--- src/rtl/out_buf_drain_arbiter.sv ---
// Pointer owner and round-robin drain of NCH single-reader output RAMs onto one valid/ready stream.
// Define OUT_ARB_STATS_EN to add per-channel drained_cnt handoff counters (cleared by clr_ovf).
module out_buf_drain_arbiter #(
   parameter int NCH = 3,
   parameter int AW  = 12,
   parameter int DW  = 32
) (
   input  logic                     clk,
   input  logic                     reset_n,
   input  logic [NCH-1:0]           wr_en,
   output logic [NCH*AW-1:0]        wr_addr,
   output logic [NCH-1:0]           rd_en,
   output logic [NCH*AW-1:0]        rd_addr,
   input  logic [NCH*DW-1:0]        ram_q,
   input  logic                     enable,
   output logic                     out_valid,
   input  logic                     out_ready,
   output logic [DW-1:0]            out_data,
   output logic [$clog2(NCH)-1:0]   out_chan,
   output logic [NCH-1:0]           empty,
   output logic [NCH-1:0]           full,
   output logic [NCH-1:0]           overflow,
   input  logic                     clr_ovf
`ifdef OUT_ARB_STATS_EN
   ,
   output logic [NCH*32-1:0]        drained_cnt
`endif
);

   localparam int CW = $clog2(NCH);

   typedef enum logic [1:0] {
      IDLE  = 2'd0,
      ISSUE = 2'd1,
      WAIT  = 2'd2,
      VALID = 2'd3
   } state_t;

   state_t          state_reg, state_next;
   logic [CW-1:0]   grant_reg, grant_next;
   logic [CW-1:0]   last_grant_reg;
   logic [CW-1:0]   rr_pick;
   logic            rr_found;
   int              rr_idx;
   logic [DW-1:0]   sel_q;
   logic [DW-1:0]   out_data_reg;
   logic [CW-1:0]   out_chan_reg;
   logic            handoff;

   assign out_valid = (state_reg == VALID);
   assign out_data  = out_data_reg;
   assign out_chan  = out_chan_reg;
   assign handoff   = out_valid && out_ready;

   // Round-robin search starts just after the channel served last.
   always_comb begin
      rr_pick  = last_grant_reg;
      rr_found = 1'b0;
      rr_idx   = 0;
      for (int k = 1; k <= NCH; k++) begin
         rr_idx = (int'(last_grant_reg) + k) % NCH;
         if (!rr_found && !empty[rr_idx]) begin
            rr_found = 1'b1;
            rr_pick  = CW'(rr_idx);
         end
      end
   end

   always_comb begin
      sel_q = '0;
      for (int k = 0; k < NCH; k++) begin
         if (grant_reg == CW'(k)) begin
            sel_q = ram_q[k*DW +: DW];
         end
      end
   end

   always_comb begin
      state_next = state_reg;
      grant_next = grant_reg;
      case (state_reg)
         IDLE: begin
            if (enable && rr_found) begin
               state_next = ISSUE;
               grant_next = rr_pick;
            end
         end
         ISSUE:   state_next = WAIT;
         WAIT:    state_next = VALID;
         VALID: begin
            if (out_ready) begin
               state_next = IDLE;
            end
         end
         default: state_next = IDLE;
      endcase
   end

   always_ff @(posedge clk or negedge reset_n) begin
      if (!reset_n) begin
         state_reg      <= IDLE;
         grant_reg      <= '0;
         last_grant_reg <= CW'(NCH - 1);
         out_data_reg   <= '0;
         out_chan_reg   <= '0;
      end else begin
         state_reg <= state_next;
         grant_reg <= grant_next;
         if (state_reg == ISSUE) begin
            last_grant_reg <= grant_reg;
         end
         if (state_reg == WAIT) begin
            out_data_reg <= sel_q;
            out_chan_reg <= grant_reg;
         end
      end
   end

   genvar gi;
   generate
      for (gi = 0; gi < NCH; gi++) begin : g_ch
         logic [AW:0] wp_reg;
         logic [AW:0] rp_reg;
         logic [AW:0] occ;
         logic        ovf_reg;
         logic        take;

         // Pointers carry one extra wrap bit so full and empty stay distinguishable.
         assign occ         = wp_reg - rp_reg;
         assign empty[gi]   = (occ == '0);
         assign full[gi]    = occ[AW];
         assign take        = (state_reg == ISSUE) && (grant_reg == CW'(gi));
         assign rd_en[gi]   = take;
         assign overflow[gi] = ovf_reg;
         assign wr_addr[gi*AW +: AW] = wp_reg[AW-1:0];
         assign rd_addr[gi*AW +: AW] = rp_reg[AW-1:0];

         always_ff @(posedge clk or negedge reset_n) begin
            if (!reset_n) begin
               wp_reg  <= '0;
               ovf_reg <= 1'b0;
            end else begin
               if (wr_en[gi] && !full[gi]) begin
                  wp_reg <= wp_reg + 1'b1;
               end
               if (clr_ovf) begin
                  ovf_reg <= 1'b0;
               end else if (wr_en[gi] && full[gi]) begin
                  ovf_reg <= 1'b1;
               end
            end
         end

         always_ff @(posedge clk or negedge reset_n) begin
            if (!reset_n) begin
               rp_reg <= '0;
            end else if (take) begin
               rp_reg <= rp_reg + 1'b1;
            end
         end

`ifdef OUT_ARB_STATS_EN
         logic [31:0] cnt_reg;

         always_ff @(posedge clk or negedge reset_n) begin
            if (!reset_n) begin
               cnt_reg <= '0;
            end else if (clr_ovf) begin
               cnt_reg <= '0;
            end else if (handoff && (out_chan_reg == CW'(gi))) begin
               cnt_reg <= cnt_reg + 32'd1;
            end
         end

         assign drained_cnt[gi*32 +: 32] = cnt_reg;
`endif
      end
   endgenerate

`ifndef OUT_ARB_STATS_EN
   logic unused_handoff;
   assign unused_handoff = handoff;
`endif

endmodule

--- config.mk ---
export PLATFORM = ihp-sg13g2
export DESIGN_NAME = out_buf_drain_arbiter
export DESIGN_NICKNAME = d
export VERILOG_FILES = /design/src/rtl/out_buf_drain_arbiter.sv
export SDC_FILE = /design/constraint.sdc
export NUM_CORES = 1
export LEC_CHECK = 0
export CAP_MARGIN = 20
export CORE_MARGIN = 22
export CORE_UTILIZATION = 58
export CTS_CLUSTER_DIAMETER = 60
export CTS_CLUSTER_SIZE = 4
export DETAILED_ROUTE_END_ITERATION = 10
export DONT_BUFFER_PORTS = 1
export PLACE_DENSITY = 0.76
export SLEW_MARGIN = 0
export SYNTH_ARGS = -nofsm -noshare
export SYNTH_HDL_FRONTEND = slang
export SYNTH_SLANG_ARGS = --single-unit
export TNS_END_PERCENT = 10
--- constraint.sdc ---
create_clock -name clk -period 2.9 [get_ports clk]
set_clock_uncertainty 0.2 [all_clocks]
set_input_delay 0.58 -clock clk [delete_from_list [all_inputs] [get_ports clk]]
set_output_delay 0.58 -clock clk [all_outputs]
set_load 0.05 [all_outputs]
# Word-level counts from Yosys, hierarchy flattened
# Index checks and enable logic that the tools add are counted.
op_classes:
  addsub: 12
  div: 3
  magnitude_cmp: 3
  eq_ne: 7
  n_mux: 27
  n_reduce_logical: 28
ops:
  columns: ["operator", "n"]
  rows:
  - ["32-bit by 4-bit < comparator with 1-bit output (second input constant)", 3]
  - ["32-bit by 3-bit remainder unit with 32-bit output (second input constant)", 3]
  - ["32-bit 2-to-1 mux", 3]
  - ["13-bit by 1-bit adder with 13-bit output (second input constant)", 6]
  - ["13-bit logical NOT", 3]
  - ["13-bit subtractor", 3]
  - ["1-bit 2-to-1 mux", 15]
  - ["1-bit logical AND", 12]
  - ["2-bit 2-to-1 mux", 5]
  - ["2-bit one-hot mux with 4 select lines", 1]
  - ["2-bit by 2-bit adder with 3-bit output (second input constant)", 2]
  - ["1-bit binary-select mux with 2-bit select", 3]
  - ["2-bit == test (second input constant)", 3]
  - ["1-bit logical NOT", 6]
  - ["2-bit nonzero test", 3]
  - ["2-bit by 1-bit == test with 1-bit output (second input constant)", 2]
  - ["2-bit logical NOT", 2]
  - ["2-bit AND reduction", 2]
  - ["2-bit by 1-bit adder with 3-bit output (second input constant)", 1]
  - ["2-bit by 1-bit inequality test with 1-bit output (second input constant)", 1]
  - ["2-bit inequality test (second input constant)", 1]
totals:
  regBits: 121
  input_bits: 104
  output_inout_bits: 119
  elab_cells: 94

# Logic depth before layout (Yosys ltp)
# Gate-level depths: netlist of run 1.
logic_depth:
  word_depth: 14
  ltp_mapped: 16
  depth_no_buf: 10

# Worst setup path before layout of run 1
# OpenSTA, ideal clock, no wires.
synth_path:
  kind: "flip-flop to output port"
  start: "reg g_ch[1].rp_reg[8]"
  end: "out empty[1]"
  t_arrival_ns: 1.771
  t_required_ns: 2.120
  setup_slack_ns: 0.349
  path_stages_with_launch: 9
  path_buffers: 1
  cell_sequence: "dfrbpq_1 > buf_8 > xor2_1 > nor4_2 > and2_1 > a221oi_1 > nor3_1 > nor4_2 > nor4_2"
synth_between:
  elab_chain_len: 2
synth_rtl:
  columns: ["element", "line_no", "source"]
  rows:
  - ["from (decl)", "123", "logic [AW:0] rp_reg;"]
  - ["from (signal assigned)", "158", "rp_reg <= rp_reg + 1'b1;"]
  - ["13-bit subtractor", "129", "assign occ = wp_reg - rp_reg;"]
  - ["via full[1]", "21", "output logic [NCH-1:0] full,"]
  - ["13-bit logical NOT", "130", "assign empty[gi] = (occ == '0);"]
  - ["to (decl)", "20", "output logic [NCH-1:0] empty,"]
# The timed path passes the listed nets, and every way through them passes these cells.

# Worst setup path after layout of run 1
layout_path:
  start: "reg g_ch[0].rp_reg[1]"
  end: "out empty[0]"
layout_between:
  elab_chain_len: 2
layout_rtl:
  columns: ["element", "line_no"]
  rows:
  - ["from (decl)", "123"]
  - ["from (signal assigned)", "158"]
  - ["13-bit subtractor", "129"]
  - ["13-bit logical NOT", "130"]
# Every way passes these cells.

==> impl_metrics.json, run 1 <==
{
  "crit_path_top_delay_cell": "a221oi_1",
  "maxCapViolations": 0,
  "critPathCaptureType": "output port",
  "failed_checks": "max-fanout violations",
  "die_area_um2": 40300,
  "drc": 0,
  "routed_via_density": 6.87,
  "syn_inst": 939,
  "rsz0062_at_grt": "yes",
  "synth_top_cell_by_area": "dfrbpq_1",
  "path_cells": "nand2b_1, a221oi_1, buf_1, nand3b_1, a221oi_1, o21ai_1, nand3_1, or4_1, nor2_1, buf_2",
  "crit_top_cell": "a221oi_1",
  "synth_area_per_cell_um2": 15.2,
  "place_area_um2": 13700,
  "whs_endpoint": "g_ch[0].ovf_reg",
  "clockBufferDepth": 3,
  "numClockSinks": 121,
  "dp_hpwl_um": 22800,
  "antenna_found_initial": 0,
  "path_class": "reg -> out",
  "root_buffer": "buf_8",
  "whs_ps": 67.5,
  "crit_family": "simple AND/OR/NAND/NOR gates",
  "reg2reg_depth": 13,
  "ys_ff_latch": 121,
  "synthSimpleGateAreaFrac": 0.220,
  "num_antenna_cells": 0,
  "hold_viol_final": 0,
  "firstDrtPassIters": 4,
  "chipWidth_um": 201,
  "boundaryPins": 223,
  "core_area_um2": 24300,
  "max_slew.worst_pin.slew_ps": 381,
  "grt_pass1_wl_um": 44200,
  "finalMaxSlewViolations": 0,
  "row_count": 41,
  "post-route-util": 0.633,
  "grt_max_degree": 122,
  "whs_path_depth": 1,
  "fin_crit_ps": 2820,
  "critical_path_depth": 10,
  "power.density_nw_per_um2": 531,
  "ys_seq_area_frac": 0.416,
  "r2r_setup_slack_ps": 420,
  "synth_comb_area_leader": "simple AND/OR/NAND/NOR gates",
  "dr_wl_metal4_um": 1100,
  "yosysWarnings": 1,
  "synthFlopType": "dfrbpq_1",
  "path_buf_inv": 2,
  "syn_nets": 1043,
  "grt.overflow.total": 0,
  "initial_utilization": 0.588,
  "worstHoldStart": "clr_ovf",
  "fanout_violations": 1,
  "period_share": 0.971,
  "vias": 6502,
  "areaGrowthSynthToFinish_pct": 7.73,
  "cp.arrival_ps": 2040,
  "crit_required_ps": 2120,
  "outcome": "complete, but fails checks",
  "rr_endpoint": "g_ch[0].wp_reg[11]",
  "die_y_um": 201,
  "wirelength_um": 29600,
  "setup_viol": 0,
  "wl_metal2_um": 15500,
  "hold_class": "in -> reg",
  "cp-start-kind": "flip-flop",
  "drtAntennaViolNets": 0,
  "nWellTaps": 0,
  "synth_compound_area_frac": 0.115,
  "muxShareOfSynthArea": 0.0509,
  "worstPathMaxFanout": 4,
  "grtUsageTotal": 0.0961,
  "syn-cell-area_um2": 14300,
  "avgRoutedWirePerCell_um": 31.3,
  "cts_made_buffers": 49,
  "rr_startpoint": "g_ch[0].rp_reg[1]",
  "layout_commonest_cell": "dfrbpq_1",
  "slowest_delay_ps": 270,
  "insertion_delay_ps": 370,
  "synth_top_area_share": 0.416,
  "nNetsFinal": 1046,
  "relSlewSlack": 0.848,
  "synth-xor-area-share": 0.0978,
  "fmax_mhz": 355,
  "yosysUniqueCellTypes": 34,
  "ys_top_cells_by_area": "dfrbpq_1, xnor2_1, buf_1",
  "top_layer_used": "Metal4",
  "place_congestion": 0.575,
  "path_clk_slew_ps": 20,
  "wl_metal3_um": 13000,
  "drt_iter0_drc": 511,
  "drive_above_1_share": 0.0803,
  "final_cell_mix": "dfrbpq_1, buf_1, nand2_1",
  "grt_pass1_vias": 6207,
  "htreeDepth": 5,
  "p_leak_nw": 662,
  "max-vdd-ir-drop_uv": 22100,
  "portBuffers": 0,
  "cts_tree": "built",
  "design_area_um2": 15400
}
==> power by group <==
group	internal, W	switching [W]
clock	0.00164	0.000658
combinational	0.000829	0.00144
sequential	0.00293	0.000651
==> cell type report <==
class | count | area, um^2
clock buffers | 49 | 1500
clock inverters | 7 | 38.1
fillers | 1188 | 8900
inverters | 36 | 196
multi-input cells | 631 | 6890
flip-flops and latches | 121 | 5930
repair buffers | 103 | 786
==> metrics by stage <==
step / power [W] / setup WS [ps] / instances / setup TNS, ps
detailed placement: 0.00582 / 337 / 880 / 0
global placement: 0.00573 / 399 / 880 / 0
floorplan: 0.00547 / 349 / 939 / 0
global route: 0.00850 / -36.3 / 947 / -75.5
finish: 0.00815 / 84.8 / 947 / 0
CTS: 0.00815 / 22.5 / 937 / 0
==> routing by layer <==
metal | vias to the layer above | track usage
Metal5 | - | 0
Metal3 | 230 | 0.145
Metal1 | 3214 | -
Metal4 | 0 | 0
Metal2 | 3058 | 0.251
==> cells by family after synthesis <==
group | after synthesis
buf+inv | 187
compound gates | 157
simple gates | 338
flops | 121
mux | 40
xor+xnor | 96
==> cell usage after synthesis, types with 3 or more instances <==
cell type  number
nand4_1        14
buf_8           5
a21oi_1        22
a22oi_1        37
or3_1           3
nor4_1         10
and3_1          3
mux2_1         40
o21ai_1        67
buf_2          18
inv_1          36
nor2_1         43
a21o_1         15
nor2b_1        43
nand2_1        75
nor4_2          7
or4_1           9
dfrbpq_1      121
buf_1         123
xnor2_1        70
nand2b_1       38
and2_1         20
or2_1           7
nor3_1         21
and4_1          8
buf_4           5
xor2_1         26
nand3_1        31
a221oi_1       15
==> worst max path at each step <==
stage,startpoint,to,slack (ps)
4_1_cts,g_ch[2].rp_reg[4],empty[2],20
3_5_place_dp,g_ch[1].wp_reg[8],g_ch[1].wp_reg[11],340
5_1_grt,g_ch[0].rp_reg[1],empty[0],-40
6_report,g_ch[0].rp_reg[1],empty[0],80
2_1_floorplan,g_ch[1].rp_reg[8],empty[1],350
3_3_place_gp,g_ch[1].rp_reg[8],empty[1],400
==> timing repair <==
item | in CTS | in global routing
hold buffers | 0 | 0
setup buffers | 1 | 10
hold endpoints to repair | 0 | 0
gates resized for setup | 1 | 9
setup endpoints to repair | 3 | 8
pin swaps | 2 | 6
No activity file was read; power rests on OpenSTA's default activity.
==> run 2, diff against run 1 <==
Settings changed: CORE_MARGIN 22 to 30, PLACE_DENSITY 0.76 to 0.83.
==> run 2 against run 1 <==
Against the previous run: core utilization fell by 0.12 points; critical path type unchanged; largest cell class unchanged; wire length rose by 3.2%; final cell count fell by 0.32%; sequential power rose by 1%; worst setup slack improved by 68 ps; critical endpoint is now empty[1]; sequential share of layout area rose by 0.085 points; the flow still finishes with violations (max-fanout violations); combinational power fell by 3%; global-route usage fell by 1.2 points; largest power group unchanged; critical path depth fell by 1.
==> impl_metrics.json, run 2 (same netlist as run 1, synthesis figures left out) <==
{
  "r2r_setup_slack_ps": 410,
  "grt_max_degree": 122,
  "hold_buffers": 0,
  "internal-power_w": 0.00540,
  "initial_utilization": 0.588,
  "slowest_delay_ps": 240,
  "drtAntennaViolNets": 0,
  "layout_commonest_cell": "dfrbpq_1",
  "cts_made_buffers": 49,
  "insertion_delay_ps": 360,
  "power_switching_w": 0.00272,
  "power_frac_comb": 0.272,
  "place_area_um2": 13700,
  "final_cell_mix": "dfrbpq_1, buf_1, nand2_1",
  "grtUsageTotal": 0.0838,
  "root_buffer": "buf_8",
  "cts_tree": "built",
  "routed_via_density": 6.47,
  "fin_crit_ps": 2750,
  "numClockSinks": 121,
  "nWellTaps": 0,
  "period_share": 0.947,
  "cp.arrival_ps": 1970,
  "drt_iter0_drc": 363,
  "clkPwrFrac": 0.281,
  "htreeDepth": 5,
  "portBuffers": 0,
  "rsz0062_at_grt": "yes",
  "relSlewSlack": 0.839,
  "max_slew.worst_pin.slew_ps": 403,
  "outcome": "complete, but fails checks",
  "boundaryPins": 223,
  "path_cells": "buf_1, nand2b_1, and2_1, nor4_1, o21ai_1, a21oi_1, nor4_2, nor4_2, buf_4",
  "grt_pass1_vias": 6140,
  "whs_ps": 70.8,
  "crit_family": "simple AND/OR/NAND/NOR gates",
  "areaGrowthSynthToFinish_pct": 7.52,
  "crit_required_ps": 2120,
  "failed_checks": "max-fanout violations",
  "drc": 0,
  "path_class": "reg -> out",
  "fanout_violations": 1,
  "design_area_um2": 15300,
  "core_area_um2": 24300,
  "post-route-util": 0.632,
  "hold_viol_final": 0,
  "nNetsFinal": 1043,
  "die_y_um": 217,
  "path_clk_slew_ps": 20,
  "place_congestion": 0.645,
  "power.density_nw_per_um2": 530,
  "finalPower_w": 0.00812,
  "firstDrtPassIters": 4,
  "num_antenna_cells": 0,
  "dp_hpwl_um": 24400,
  "p_sw_frac": 0.335,
  "grt.overflow.total": 0,
  "clockBufferDepth": 3,
  "max-vdd-ir-drop_uv": 7810,
  "worstPathMaxFanout": 5,
  "critPathCaptureType": "output port",
  "path_buf_inv": 2,
  "setup_viol": 0,
  "cp-start-kind": "flip-flop",
  "crit_top_cell": "nor4_2",
  "row_count": 41,
  "vias": 6109,
  "drive_above_1_share": 0.0847,
  "chipWidth_um": 217,
  "fmax_mhz": 364,
  "crit_path_top_delay_cell": "nor4_2",
  "wirelength_um": 30600,
  "antenna_found_initial": 0,
  "finalMaxSlewViolations": 0,
  "die_area_um2": 47000,
  "p_leak_nw": 661,
  "avgRoutedWirePerCell_um": 32.4,
  "hold_class": "in -> reg",
  "pwr-share-seq": 0.447,
  "maxCapViolations": 0,
  "grt_pass1_wl_um": 45200
}
run 2: cell types whose count changed in the layout (fill, tap and decap cells not counted), sizes merged:
cell,before,now
buf,152,149
run 2: repair_timing:
item                                    4_1_cts  5_1_grt
hold endpoints to repair                      0        0
endpoints found under the setup margin        2        4
pin swaps                                     1        3
gates resized for setup                       1       13
setup buffers                                 1        3
run 2: final cells by class:
cell class              instances  area (um^2)
multi-input cells             631         6890
clock inverters                 7         38.1
flip-flops and latches        121         5930
clock buffers                  49         1500
inverters                      36          198
fillers                      1213         8930
repair buffers                100          753
run 2: path summary, 6_finish.rpt:
kind	start	endpoint	cells past startpoint
worst max register to register	g_ch[1].rp_reg[7]	g_ch[1].wp_reg[11]	11
max in group asynchronous	reset_n	g_ch[1].wp_reg[7]	0
min in group asynchronous	reset_n	g_ch[2].wp_reg[5]	0
worst min register to register	g_ch[1].wp_reg[12]	g_ch[1].wp_reg[12]	1
worst max-delay path	g_ch[1].rp_reg[7]	empty[1]	9
worst min-delay path	clr_ovf	g_ch[2].ovf_reg	1
run 2: power groups by stage:
stage	Clock (W)	Combinational (W)	Sequential, W
final	0.00228	0.00221	0.00363
after CTS	0.00230	0.00220	0.00363
after detailed placement	0	0.00218	0.00365
after floorplan	0	0.00202	0.00345
after global placement	0	0.00213	0.00363
after global routing	0.00238	0.00241	0.00367
run 2: through the flow:
stage | setup WS (ps) | TNS (ps) | std cells
floorplan | 349 | 0 | 939
global placement | 420 | 0 | 884
detailed placement | 368 | 0 | 884
CTS | 19.2 | 0 | 941
global route | -12.6 | -12.6 | 944
finish | 152 | 0 | 944
run 2: per-layer routing:
layer	vias up	track usage	wire length [um]	part of all wire
Metal1	3207	-	-	-
Metal2	2797	0.202	15900	0.52
Metal3	105	0.140	14100	0.46
Metal4	0	0	525	0.017
Metal5	-	0	0	0
==> run 3, diff against run 2 <==
==> constraint.sdc (replaced) <==
create_clock -name clk -period 2.9 [get_ports clk]
set_clock_uncertainty 0.2 [all_clocks]
set_input_delay 0.29 -clock clk [delete_from_list [all_inputs] [get_ports clk]]
set_output_delay 0.29 -clock clk [all_outputs]
set_load 0.05 [all_outputs]
==> run 3 against run 2 <==
Against the previous run: the flow finishes with violations (negative hold slack, max-fanout violations); combinational power grew 16%; wire length increased by 16%; sequential power is essentially flat; sequential share of layout area fell by 2.7 points; critical endpoint is now empty[2].
==> impl_metrics.json, run 3 (same netlist as run 1, synthesis figures left out) <==
{
  "outcome": "complete, but fails checks",
  "failed_checks": "negative hold slack, max-fanout violations",
  "antenna_found_initial": 0,
  "fmax_mhz": 365,
  "wirelength_um": 35600,
  "seq_area_um2": 5930,
  "cp-start-kind": "flip-flop",
  "max-vdd-ir-drop_uv": 7980,
  "nFillCells": 1056,
  "die_area_um2": 47000,
  "hold_class": "in -> async",
  "insertion_delay_ps": 370,
  "startpoint": "g_ch[2].rp_reg[5]",
  "tns_ps": 0,
  "p_leak_nw": 632,
  "avgRoutedWirePerCell_um": 35.2,
  "nWellTaps": 0,
  "cts_made_buffers": 49,
  "cts_tree": "built",
  "max_slew.worst_pin.slew_ps": 431,
  "crit_top_cell": "nor2_1",
  "crit_path_top_delay_cell": "dfrbpq_1",
  "vias": 6892,
  "slowest_delay_ps": 330,
  "whs_ps": -142,
  "path_clk_slew_ps": 30,
  "grt_max_degree": 122,
  "rsz0062_at_grt": "yes",
  "crit_family": "simple AND/OR/NAND/NOR gates",
  "setup_slack_ps": 161,
  "finalMaxSlewViolations": 0,
  "firstDrtPassIters": 5,
  "areaGrowthSynthToFinish_pct": 15.5,
  "chipWidth_um": 217,
  "post-route-util": 0.679,
  "routed_via_density": 6.81,
  "maxCapViolations": 0,
  "row_count": 41,
  "root_buffer": "buf_8",
  "fanout_violations": 2,
  "grt_pass1_wl_um": 50800,
  "drtAntennaViolNets": 0,
  "htreeDepth": 5,
  "critPathCaptureType": "output port",
  "final_cell_mix": "dfrbpq_1, buf_1, nand2_1",
  "cp.arrival_ps": 2250,
  "path_class": "reg -> out",
  "period_share": 0.945,
  "hold_viol_final": 58,
  "power.density_nw_per_um2": 518,
  "crit_end": "empty[2]",
  "pre_cts_slack_ps": 383,
  "multi_input_area_um2": 6880,
  "path_buf_inv": 2,
  "rr_endpoint": "g_ch[1].wp_reg[11]",
  "grtUsageTotal": 0.0953,
  "initial_utilization": 0.588,
  "dp_hpwl_um": 24200,
  "critical_path_depth": 10,
  "crit_required_ps": 2410,
  "grt.overflow.total": 0,
  "boundaryPins": 223,
  "r2r_setup_slack_ps": 320,
  "numClockSinks": 121,
  "reg2reg_depth": 11,
  "fin_crit_ps": 2740,
  "drive_above_1_share": 0.0662,
  "relSlewSlack": 0.828,
  "grt_pass1_vias": 6643,
  "rr_startpoint": "g_ch[1].rp_reg[8]",
  "drc": 0,
  "clockBufferDepth": 3,
  "core_area_um2": 24300,
  "layout_commonest_cell": "dfrbpq_1",
  "nNetsFinal": 1111,
  "place_congestion": 0.641,
  "worstPathMaxFanout": 7,
  "drt_iter0_drc": 495,
  "path_cells": "nor2b_1, a21o_1, nor2_1, a221oi_1, buf_1, nor3_1, or4_1, o21ai_1, nor2_1, buf_2",
  "die_y_um": 217,
  "portBuffers": 0,
  "num_antenna_cells": 0,
  "setup_viol": 0
}
[run 3: metal layers]
layer,wire (um),vias to the layer above,track usage
Metal2,18100,3308,0.233
Metal5,2,-,0
Metal4,1530,2,0.00631
Metal1,-,3347,-
Metal3,16000,235,0.151
[run 3: area by class of cell]
class / instances / share of cell area
Clock buffer: 49 / 0.0914
Timing Repair Buffer: 168 / 0.116
Sequential cell: 121 / 0.360
Multi-Input combinational cell: 631 / 0.418
Inverter: 36 / 0.0119
Clock inverter: 7 / 0.00232
[run 3: worst min path at each step]
stage	slack (ps)	startpoint	end
floorplan	60	g_ch[0].ovf_reg	g_ch[0].ovf_reg
global placement	80	g_ch[0].rp_reg[12]	g_ch[0].rp_reg[12]
detailed placement	80	g_ch[2].wp_reg[12]	g_ch[2].wp_reg[12]
CTS	-130	reset_n	g_ch[2].wp_reg[5]
global route	-40	reset_n	g_ch[0].wp_reg[6]
finish	-140	reset_n	g_ch[0].rp_reg[8]
[run 3: through the flow]
step	total power (W)	instance area, um^2	hold slack, ps	instances
2_1_floorplan	0.00547	14300	58.4	939
3_3_place_gp	0.00578	13700	79.2	882
3_5_place_dp	0.00584	13700	83.5	882
4_1_cts	0.00839	16300	-126	1002
5_1_grt	0.00888	16500	-40.7	1012
6_report	0.00853	16500	-142	1012
[run 3: what timing repair did]
action / CTS / global route
hold endpoints to repair: 163 / 54
setup buffers: 0 / 3
hold buffers: 64 / 7
setup endpoints to repair: 0 / 3
resized for setup: 0 / 4
[run 3: power by group]
part	total [W]	switching, W	internal [W]
combinational	0.00257	0.00151	0.00105
clock	0.00232	0.000675	0.00164
sequential	0.00365	0.000713	0.00293
